[config.mk]
export PLATFORM = asap7
export DESIGN_NAME = fpu_issue_scheduler
export DESIGN_NICKNAME = d
export VERILOG_FILES = /design/src/rtl/fpu_issue_scheduler.sv
export SDC_FILE = /design/constraint.sdc
export NUM_CORES = 1
export LEC_CHECK = 0
export BUFFER_PORTS_ARGS = -buffer_cell BUFx2_ASAP7_75t_R
export CORE_MARGIN = 2.5
export CORE_UTILIZATION = 59
export CORNER = WC
export DETAILED_ROUTE_END_ITERATION = 8
export PLACE_DENSITY = 0.89
export SYNTH_ARGS = -nofsm -noshare
export SYNTH_HDL_FRONTEND = slang
export SYNTH_SLANG_ARGS = --single-unit
[constraint.sdc]
# times in ps, capacitances in fF
create_clock -name clk -period 1250 [get_ports clk]
set_clock_uncertainty 20 [all_clocks]
set_input_delay 375 -clock clk [delete_from_list [all_inputs] [get_ports clk]]
set_output_delay 375 -clock clk [all_outputs]
set_load 5 [all_outputs]
[src/rtl/fpu_issue_scheduler.sv]
// FPU issue scheduler: scoreboard, writeback reservation and divider occupancy.
// Issues one decoded FP instruction per cycle when no hazard is present.
module fpu_issue_scheduler #(
    parameter int ASIZE   = 5,
    parameter int NREG    = 32,
    parameter int ADD_LAT = 2,
    parameter int MUL_LAT = 3,
    parameter int DIV_LAT = 8
) (
    input  logic             clk,
    input  logic             rst_n,
    input  logic             in_valid,
    input  logic [3:0]       in_flags,
    input  logic [ASIZE-1:0] in_rs,
    input  logic [ASIZE-1:0] in_rt,
    input  logic [ASIZE-1:0] in_rd,
    output logic             in_ready,
    output logic             issue_valid,
    output logic [1:0]       issue_unit,
    output logic             issue_sub,
    output logic [ASIZE-1:0] issue_rd,
    output logic             wb_valid,
    output logic [ASIZE-1:0] wb_rd,
    output logic             div_busy,
    output logic             err_illegal
);

    localparam int CW = $clog2(DIV_LAT + 1);

    logic [NREG-1:0]                 pending_q, pending_d;
    logic [DIV_LAT-1:0]              res_v_q, res_v_d;
    logic [DIV_LAT-1:0][ASIZE-1:0]   res_rd_q, res_rd_d;
    logic [CW-1:0]                   div_cnt_q, div_cnt_d;
    logic                            iss_v_q, iss_v_d;
    logic [1:0]                      iss_unit_q, iss_unit_d;
    logic                            iss_sub_q, iss_sub_d;
    logic [ASIZE-1:0]                iss_rd_q, iss_rd_d;
    logic                            err_q, err_d;

    logic             legal;
    logic             is_mul;
    logic             is_div;
    logic [DIV_LAT:0] res_pad;
    logic             data_haz;
    logic             wb_conf;
    logic             struct_haz;
    logic             acc;
    logic             acc_ok;

    assign legal  = (in_flags != 4'd0) &&
                    ((in_flags & (in_flags - 4'd1)) == 4'd0);
    assign is_mul = in_flags[2];
    assign is_div = in_flags[3];

    // Index L of the padded vector is the slot that would emit in t+L.
    assign res_pad = {1'b0, res_v_q};

    assign data_haz   = pending_q[in_rs] | pending_q[in_rt] | pending_q[in_rd];
    assign wb_conf    = is_div ? res_pad[DIV_LAT] :
                        is_mul ? res_pad[MUL_LAT] : res_pad[ADD_LAT];
    assign struct_haz = is_div & div_busy;

    assign in_ready = rst_n & (~legal | ~(data_haz | wb_conf | struct_haz));
    assign acc      = in_valid & in_ready;
    assign acc_ok   = acc & legal;

    always_comb begin
        pending_d  = pending_q;
        res_v_d    = '0;
        res_rd_d   = '0;
        div_cnt_d  = div_cnt_q;
        iss_v_d    = 1'b0;
        iss_unit_d = 2'd0;
        iss_sub_d  = 1'b0;
        iss_rd_d   = '0;
        err_d      = acc & ~legal;

        for (int i = 0; i < DIV_LAT - 1; i++) begin
            res_v_d[i]  = res_v_q[i+1];
            res_rd_d[i] = res_rd_q[i+1];
        end

        if (div_cnt_q != '0)
            div_cnt_d = div_cnt_q - CW'(1);

        if (res_v_q[0])
            pending_d[res_rd_q[0]] = 1'b0;

        if (acc_ok) begin
            pending_d[in_rd] = 1'b1;
            iss_v_d  = 1'b1;
            iss_rd_d = in_rd;
            unique case (1'b1)
                is_div: begin
                    iss_unit_d           = 2'd2;
                    div_cnt_d            = CW'(DIV_LAT);
                    res_v_d[DIV_LAT-1]   = 1'b1;
                    res_rd_d[DIV_LAT-1]  = in_rd;
                end
                is_mul: begin
                    iss_unit_d           = 2'd1;
                    res_v_d[MUL_LAT-1]   = 1'b1;
                    res_rd_d[MUL_LAT-1]  = in_rd;
                end
                default: begin
                    iss_sub_d            = in_flags[1];
                    res_v_d[ADD_LAT-1]   = 1'b1;
                    res_rd_d[ADD_LAT-1]  = in_rd;
                end
            endcase
        end
    end

    always_ff @(posedge clk or negedge rst_n) begin
        if (!rst_n) begin
            pending_q  <= '0;
            res_v_q    <= '0;
            res_rd_q   <= '0;
            div_cnt_q  <= '0;
            iss_v_q    <= 1'b0;
            iss_unit_q <= 2'd0;
            iss_sub_q  <= 1'b0;
            iss_rd_q   <= '0;
            err_q      <= 1'b0;
        end else begin
            pending_q  <= pending_d;
            res_v_q    <= res_v_d;
            res_rd_q   <= res_rd_d;
            div_cnt_q  <= div_cnt_d;
            iss_v_q    <= iss_v_d;
            iss_unit_q <= iss_unit_d;
            iss_sub_q  <= iss_sub_d;
            iss_rd_q   <= iss_rd_d;
            err_q      <= err_d;
        end
    end

    assign issue_valid = iss_v_q;
    assign issue_unit  = iss_unit_q;
    assign issue_sub   = iss_sub_q;
    assign issue_rd    = iss_rd_q;
    assign wb_valid    = res_v_q[0];
    assign wb_rd       = res_v_q[0] ? res_rd_q[0] : '0;
    assign div_busy    = (div_cnt_q != '0);
    assign err_illegal = err_q;

endmodule

==> reports/qor.txt, run 1 <==
IO Pins: 40
Overall routing resource usage: 0.07630
Status: complete, no violations
Largest net degree at the start of global routing: 55
Sum of negative setup slack: 0 ps
Largest family of logic cells by synthesized area: simple AND/OR/NAND/NOR gates
Post-synthesis compound-gate area fraction: 0.2160
Tmin final: 1217 ps
Share of layout cells above drive strength 1: 0.2270
PD cells: 1286 mW/mm^2
Pwr Total: 111.0 uW
Global route overflow: 0
Reg power frac: 0.431
CTS tree: done
# hold bufs at CTS: 0
Top delay family on crit path: compound AO/OA/AOI/OAI gates
Via/cell ratio: 7.244
Final nets: 713
Fin. Hold Viols: 0
Logic pwr share: 0.213
Die ar.: 269.0 sq um
Syn_area_per_cell: 0.1360 sq um
Post-synthesis sequential area ratio: 0.4597
Post-synthesis xor/xnor area fraction: 0.002091
Pin slew with the least headroom to its limit: 199.5 ps
Vias in the first global route: 5069
Worst r2r src: pending_q[15]
WP buf/inv: 3
CP peak stage delay: 59 ps
Initial Utilization: 0.6109
Clk sinks: 93
Core Area: 125.5 sq um
Final wirelength: 1.684 mm
Placed cell count: 762
Critical path class: in2out
Worst slew margin: 0.3765
Part of the cycle the worst path needs: 0.9736
Resized cells post-CTS: 0
Sw frac: 0.3625
Area growth syn-to-layout: 12.57%
Antenna Cells: 0
Post-DP Area: 84.43 sq um
Final setup viols: 0
Fin cells: 778
Worst EP required: 855 ps
Pleak: 812.8 nW
Synthesized area: 76.69 sq um
Max Fclk: 0.8217 GHz
Hpwl dp: 1.268 mm
Die width: 16.40 um
Number of filler cells placed in the layout: 596
Worst hold slack: 41.54 ps
Post-synthesis adder-cell area fraction: 0
DR DRC count: 0
H-tree Lvls: 3
CP max stage cell: AND4x1
Iteration-0 DRC Markers: 205
Worst endpoint data arrival time: 822 ps
Max_cap viols: 0
Synth Instances: 564
Clk pwr share: 0.356
Die height: 16.40 um
Global-route wire length before repair: 2.607 mm
GP Congestion: 0.6324
Clock Root Buffer: BUFx4
Worst-Skew Late Latency: 98 ps
Slew Limit Fails: 0
Design Area, Final: 86.33 sq um
Startpoint Class: input pin
Clock buffer depth: 2
Drt pass-1 iters: 4
CP Capture Type: output port
Crit path max fanout: 24
Post-CTS Setup Inserts: 0
Distinct cells, synth: 30
CP most frequent cell: BUFx2
Reg clk slew, reported paths: 43 ps
Simple-Gate Fraction of Synth Area: 0.2342
Seq cells post-synth: 93
Worst hold path class: reg2reg
CP Cell Sequence: BUFx2 -> BUFx6f -> NAND2x1 -> OA211x2 -> AO21x1 -> AO221x1 -> NOR3x1 -> AND4x1 -> OA21x2 -> BUFx2
Row cnt: 41
Port-buffer cells: 39
Avg WL per Cell: 2.165 um
Crit path from: in_rd[1]
ANT nets after route: 0
Vias after detailed routing: 5636
Most used DFF post-synth: DFFASRHQNx1
Hold Path Origin: res_rd_d[15]
P_int: 69.97 uW
IR Drop Worst-Case VDD: 0.7277 mV
Async SR Flop Fraction: 1.000
Synth warnings: 1
CTS Buf Count: 9
RSZ-0062 raised after global routing: false
Net Switching: 40.24 uW
synthesized netlist by cell type (6+ instances only):
| cell type | instances | area [sq um] |
|---|---|---|
| OA21x2 | 22 | 2.245 |
| INVx1 | 91 | 3.980 |
| OA211x2 | 28 | 3.266 |
| NOR3x1 | 6 | 0.9623 |
| OAI21x1 | 34 | 3.966 |
| DFFASRHQNx1 | 93 | 35.25 |
| AND2x2 | 32 | 2.799 |
| AO21x1 | 59 | 5.161 |
| AND3x1 | 32 | 2.799 |
| OR5x1 | 16 | 1.866 |
| NOR2x1 | 20 | 1.750 |
| BUFx2 | 21 | 1.531 |
| AND4x1 | 7 | 0.7144 |
| NAND2x1 | 63 | 5.511 |
| OR3x1 | 6 | 0.5249 |
| OR2x2 | 7 | 0.6124 |
area by class of cell:
type,instances,area (sq um),area share
clock inverters,5,0.7290,0.008445
well taps,82,2.391,0.02770
tie cells,93,4.068,0.04712
flip-flops and latches,93,35.25,0.4084
repair buffers,52,4.053,0.04695
clock buffers,11,1.166,0.01351
multi-input cells,351,34.69,0.4018
inverters,91,3.980,0.04611
path summary, 6_finish.rpt:
| path | endpoint | slack (ps) | cells past startpoint |
|---|---|---|---|
| min | res_rd_q[15] | 42 | 1 |
| min reg2reg | res_rd_q[15] | 42 | 1 |
| max reg2reg | pending_q[28] | 562 | 8 |
| max in group asynchronous | pending_q[12] | 743 | 2 |
| max | in_ready | 33 | 10 |
| min in group asynchronous | pending_q[15] | 275 | 1 |
cell usage in the layout, fill, tap and decap left out, drive strengths merged, types with 7 or more instances in the layout:
master / n
NOR2: 20
AND3: 32
AND4: 7
BUF: 63
TIEHI: 93
INV: 95
NAND2: 63
OA21: 22
AO21: 59
DFFASRHQN: 93
OA211: 28
OR5: 16
AND2: 32
OR2: 7
OAI21: 34
power groups by stage:
stage               clock network [mW]  registers (mW)  logic (mW)
floorplan                            0          0.0492      0.0183
global placement                     0          0.0493      0.0229
detailed placement                   0          0.0494      0.0233
CTS                             0.0398          0.0479      0.0234
global route                    0.0419          0.0479      0.0247
finish                          0.0395          0.0478      0.0237
state kept, by name, indices dropped and copies added (netlist names):
signal	flops
err_illegal	1
pending_q	32
issue_rd	5
issue_valid	1
issue_unit	2
res_rd_q	15
div_cnt_q	4
res_v_q	7
issue_sub	1
res_rd_d	25
routing by layer:
metal  global-route usage  wire length, um  up-vias
M7                      0                0        -
M5                0.02188               60        4
M2                 0.1700              511     3016
M3                 0.1532              828      508
M1                      -                -     2053
M4                0.02684              276       55
M6                      0                6        0
per-stage QoR:
| step | util | worst slack (ps) |
|---|---|---|
| final | 0.6877 | 33.06 |
| after global routing | 0.6877 | 24.72 |
| after CTS | 0.6877 | 39.63 |
| after detailed placement | 0.6726 | 42.16 |
| after global placement | 0.6726 | 44.02 |
| after floorplan | - | 49.75 |
kinds of logic after synthesis:
family | count (synthesis)
AOI/OAI and AO/OA | 157
xor gates and xnor gates | 1
buffers and inverters | 119
DFF | 93
other | 1
and+or+nand+nor | 193
(Power assumes the default switching activity.)
==> inputs of run 2 (changes only) <==
--- a/config.mk
+++ b/config.mk
@@ -11,6 +11,7 @@
 export CORNER = WC
 export DETAILED_ROUTE_END_ITERATION = 8
 export PLACE_DENSITY = 0.89
+export RECOVER_POWER = 100
 export SYNTH_ARGS = -nofsm -noshare
 export SYNTH_HDL_FRONTEND = slang
 export SYNTH_SLANG_ARGS = --single-unit
==> reports/qor.txt, run 2 (synthesis results as in run 1) <==
Worst endpoint data arrival time: 824 ps
Critical path class: in2out
WP buf/inv: 3
PD cells: 1289 mW/mm^2
Top delay family on crit path: compound AO/OA/AOI/OAI gates
Share of layout cells above drive strength 1: 0.2270
Antenna Cells: 0
Most flop-heavy register: pending_q
Largest register FFs: 32
Pleak: 810.1 nW
Pwr Total: 111.1 uW
Slew Limit Fails: 55
IO Pins: 40
Number of filler cells placed in the layout: 598
CP max stage cell: AND4x1
Part of the cycle the worst path needs: 0.9752
Worst hold path class: reg2reg
Avg WL per Cell: 2.167 um
Global route overflow: 0
Overall routing resource usage: 0.07630
CP Capture Type: output port
CTS Buf Count: 9
Worst slew margin: -0.1593
GP Congestion: 0.6324
IR Drop Worst-Case VDD: 0.7012 mV
Global-route wire length before repair: 2.607 mm
Seq. cell area: 35.25 sq um
Die width: 16.40 um
Area growth syn-to-layout: 12.45%
Max_cap viols: 0
ANT nets after route: 0
Crit path max fanout: 24
Via/cell ratio: 7.342
Final nets: 713
CP most frequent cell: BUFx2
Hpwl dp: 1.268 mm
Status: finished, violations left
Clock Root Buffer: BUFx4
Worst EP required: 855 ps
Sum of negative setup slack: 0 ps
Clock buffer depth: 2
Worst-Skew Late Latency: 98 ps
H-tree Lvls: 3
Initial Utilization: 0.6109
Resized cells post-CTS: 0
CP peak stage delay: 59 ps
Fin. Hold Viols: 0
Clk sinks: 93
Failing checks: slew limit
Reg clk slew, reported paths: 44 ps
Port-buffer cells: 39
CTS tree: done
Core Area: 125.5 sq um
Pin slew with the least headroom to its limit: 371.0 ps
Drt pass-1 iters: 4
Post-Route Utilization: 0.6870
Row cnt: 41
Iteration-0 DRC Markers: 222
Multi-input logic area: 34.69 sq um
Die ar.: 269.0 sq um
DR DRC count: 0
Post-CTS Setup Inserts: 0
Largest net degree at the start of global routing: 55
Max Fclk: 0.8204 GHz
Startpoint Class: input pin
Die height: 16.40 um
# hold bufs at CTS: 0
Tmin final: 1219 ps
RSZ-0062 raised after global routing: false
Final wirelength: 1.686 mm
Vias in the first global route: 5069
Most frequent cells in the layout: 93 x DFFASRHQNx1, 93 x TIEHIx1, 91 x INVx1
CP Cell Sequence: BUFx2 -> BUFx6f -> NAND2x1 -> OA211x2 -> AO21x1 -> AO221x1 -> NOR3x1 -> AND4x1 -> OA21x2 -> BUFx2
Vias after detailed routing: 5712
Final setup viols: 0
run 2: through the flow:
step                worst slack [ps]  area, sq um  instances  hold WS, ps
global route                   23.53        86.24        778        45.64
finish                         31.03        86.24        778        40.76
floorplan                      49.75        80.71        656        47.23
global placement               44.02        84.43        762        47.23
CTS                            39.63        86.33        778        40.73
detailed placement             42.16        84.43        762        47.95
run 2: path summary, 6_finish.rpt:
kind	from	endpoint	slack, ps	cells past startpoint
worst min register to register	res_rd_d[15]	res_rd_q[15]	41	1
worst max-delay path	in_rd[1]	in_ready	31	10
max in group asynchronous	rst_n	pending_q[12]	604	2
worst max register to register	pending_q[15]	pending_q[28]	522	8
worst min-delay path	res_rd_d[15]	res_rd_q[15]	41	1
min in group asynchronous	rst_n	pending_q[15]	304	1
run 2: layout make-up:
class                           count  area share
Clock buffer                       11     0.01352
Inverter                           91     0.04615
Sequential cell                    93      0.4088
Tie cell                           93     0.04717
Clock inverter                      5    0.008453
Multi-Input combinational cell    351      0.4022
Timing Repair Buffer               52     0.04598
Tap cell                           82     0.02773
run 2: worst reg2reg max path, delay by kind of cell (launching register included):
family	cells	stage delay [ps]
and+or+nand+nor	4	271
AOI/OAI and AO/OA	3	149
DFF	1	126
buffers and inverters	1	126
run 2: power breakdown:
| group | switching [mW] | total [mW] | internal (mW) |
|---|---|---|---|
| logic | 0.0149 | 0.0236 | 0.00821 |
| clock network | 0.0245 | 0.0396 | 0.0150 |
| registers | 0.000969 | 0.0479 | 0.0467 |
run 2: layer usage:
layer | wire, um | track usage | up-vias
M2 | 516 | 0.1700 | 3079
M4 | 280 | 0.02684 | 50
M1 | - | - | 2053
M6 | 0 | 0 | 2
M3 | 827 | 0.1532 | 524
M7 | 1 | 0 | -
M5 | 59 | 0.02188 | 4
==> inputs of run 3 (changes only) <==
==> constraint.sdc (replaced) <==
# times in ps, capacitances in fF
create_clock -name clk -period 1250 [get_ports clk]
set_clock_uncertainty 20 [all_clocks]
set_input_delay 375 -clock clk [delete_from_list [all_inputs] [get_ports clk]]
set_output_delay 375 -clock clk [all_outputs]
set_load 0.5 [all_outputs]
==> reports/qor.txt, run 3 (synthesis results as in run 1) <==
Status: finished, violations left
Failing checks: slew limit
CTS tree: done
Clk sinks: 93
Clock Root Buffer: BUFx4
Sum of negative setup slack: 0 ps
PD cells: 1281 mW/mm^2
Worst hold path class: reg2reg
Port-buffer cells: 39
Share of layout cells above drive strength 1: 0.2281
CTS Buf Count: 9
Hold Path Sink: res_rd_d[19]
Post-DP Area: 84.55 sq um
Tmin final: 1224 ps
CP Capture Type: output port
Avg WL per Cell: 2.200 um
CP most frequent cell: BUFx2
Reg clk slew, reported paths: 46 ps
Pre-CTS setup slack: 50.19 ps
Post-Route Utilization: 0.6877
Row cnt: 41
Worst-Skew Late Latency: 101 ps
WP buf/inv: 3
Most flop-heavy register: pending_q
Final nets: 714
Pin slew with the least headroom to its limit: 406.0 ps
IO Pins: 40
# hold bufs at CTS: 0
Worst endpoint data arrival time: 829 ps
Global-route wire length before repair: 2.657 mm
Final wirelength: 1.714 mm
Top delay family on crit path: simple AND/OR/NAND/NOR gates
Worst EP required: 855 ps
Most frequent cells in the layout: 93 x DFFASRHQNx1, 93 x TIEHIx1, 91 x INVx1
Hold depth: 1
H-tree Lvls: 3
Area growth syn-to-layout: 12.57%
Worst hold slack: 40.67 ps
Pleak: 812.3 nW
Max_cap viols: 0
Hpwl dp: 1.309 mm
Iteration-0 DRC Markers: 235
Largest register FFs: 32
Clock buffer depth: 2
Max Fclk: 0.8170 GHz
CP max stage cell: OR4x1
Worst r2r src: pending_q[26]
Vias after detailed routing: 5774
Design Area, Final: 86.33 sq um
Worst slew margin: -0.2687
Slew Limit Fails: 62
Overall routing resource usage: 0.07802
CP peak stage delay: 69 ps
RSZ-0062 raised after global routing: false
Via/cell ratio: 7.412
Worst setup slack after layout: 26.00 ps
DR DRC count: 0
CP Cell Sequence: BUFx2 -> BUFx2 -> NAND2x1 -> OA211x2 -> OA21x2 -> OR4x1 -> NOR3x1 -> AND4x1 -> OA21x2 -> BUFx2
Post-CTS Setup Inserts: 0
Final setup viols: 0
Vias in the first global route: 5157
Hold Path Origin: res_rd_d[24]
Resized cells post-CTS: 0
Critical path class: in2out
Crit path max fanout: 10
Startpoint Class: input pin
Reg2Reg Setup Slack: 583 ps
Fin. Hold Viols: 0
Die width: 16.40 um
Largest net degree at the start of global routing: 62
Die height: 16.40 um
Initial Utilization: 0.6109
GP Congestion: 0.6551
Die ar.: 269.0 sq um
Antenna Cells: 0
Drt pass-1 iters: 4
ANT nets after route: 0
Reg2reg path depth: 8
Worst r2r dst: pending_q[1]
Global route overflow: 0
IR Drop Worst-Case VDD: 0.7675 mV
Core Area: 125.5 sq um
Part of the cycle the worst path needs: 0.9792
[run 3: stage by stage]
| stage | power [mW] | cells |
|---|---|---|
| finish | 0.1106 | 779 |
| global route | 0.1138 | 779 |
| detailed placement | 0.07162 | 763 |
| CTS | 0.1104 | 779 |
| global placement | 0.07118 | 763 |
| floorplan | 0.06637 | 656 |
[run 3: power by group]
group	total [mW]	leakage (nW)	switching [mW]	internal, mW
clock network	0.0402	29.1	0.0266	0.0136
logic	0.0225	574	0.0138	0.00817
registers	0.0479	209	0.000943	0.0467
total	0.111	812	0.0413	0.0684
[run 3: layout make-up]
class                           count  area (sq um)
Fill cell                         632         39.21
Sequential cell                    93         35.25
Multi-Input combinational cell    351         34.69
Tie cell                           93         4.068
Timing Repair Buffer               53         4.024
Inverter                           91         3.980
Tap cell                           82         2.391
Clock inverter                      7         1.006
Clock buffer                        9        0.9185
[run 3: metal layers]
metal,part of all wire,routed length [um],global-route usage,vias to the layer above
M1,-,-,-,2055
M2,0.30,510,0.1690,3114
M3,0.50,855,0.1561,548
M4,0.16,277,0.03097,57
M5,0.041,71,0.02507,0
M6,0,0,0,0
M7,0,0,0,-
[run 3: worst max-delay path by stage]
stage / startpoint / end / slack (ps) / cells after the start
4_1_cts: in_rs[1] / in_ready / 48 / 10
3_3_place_gp: in_rs[1] / in_ready / 53 / 10
3_5_place_dp: in_rs[1] / in_ready / 50 / 10
2_1_floorplan: in_rt[0] / in_ready / 67 / 10
6_report: in_rd[1] / in_ready / 26 / 10
5_1_grt: in_rd[1] / in_ready / 18 / 10
[run 3: worst reg2reg max path, stage by stage, from the launching register on]
cell,delay [ps]
DFFASRHQNx1,125
NAND2x1,24
OA211x2,58
OA21x2,38
OR4x1,69
OR3x1,82
OR5x1,88
BUFx2,83
OAI21x1,46
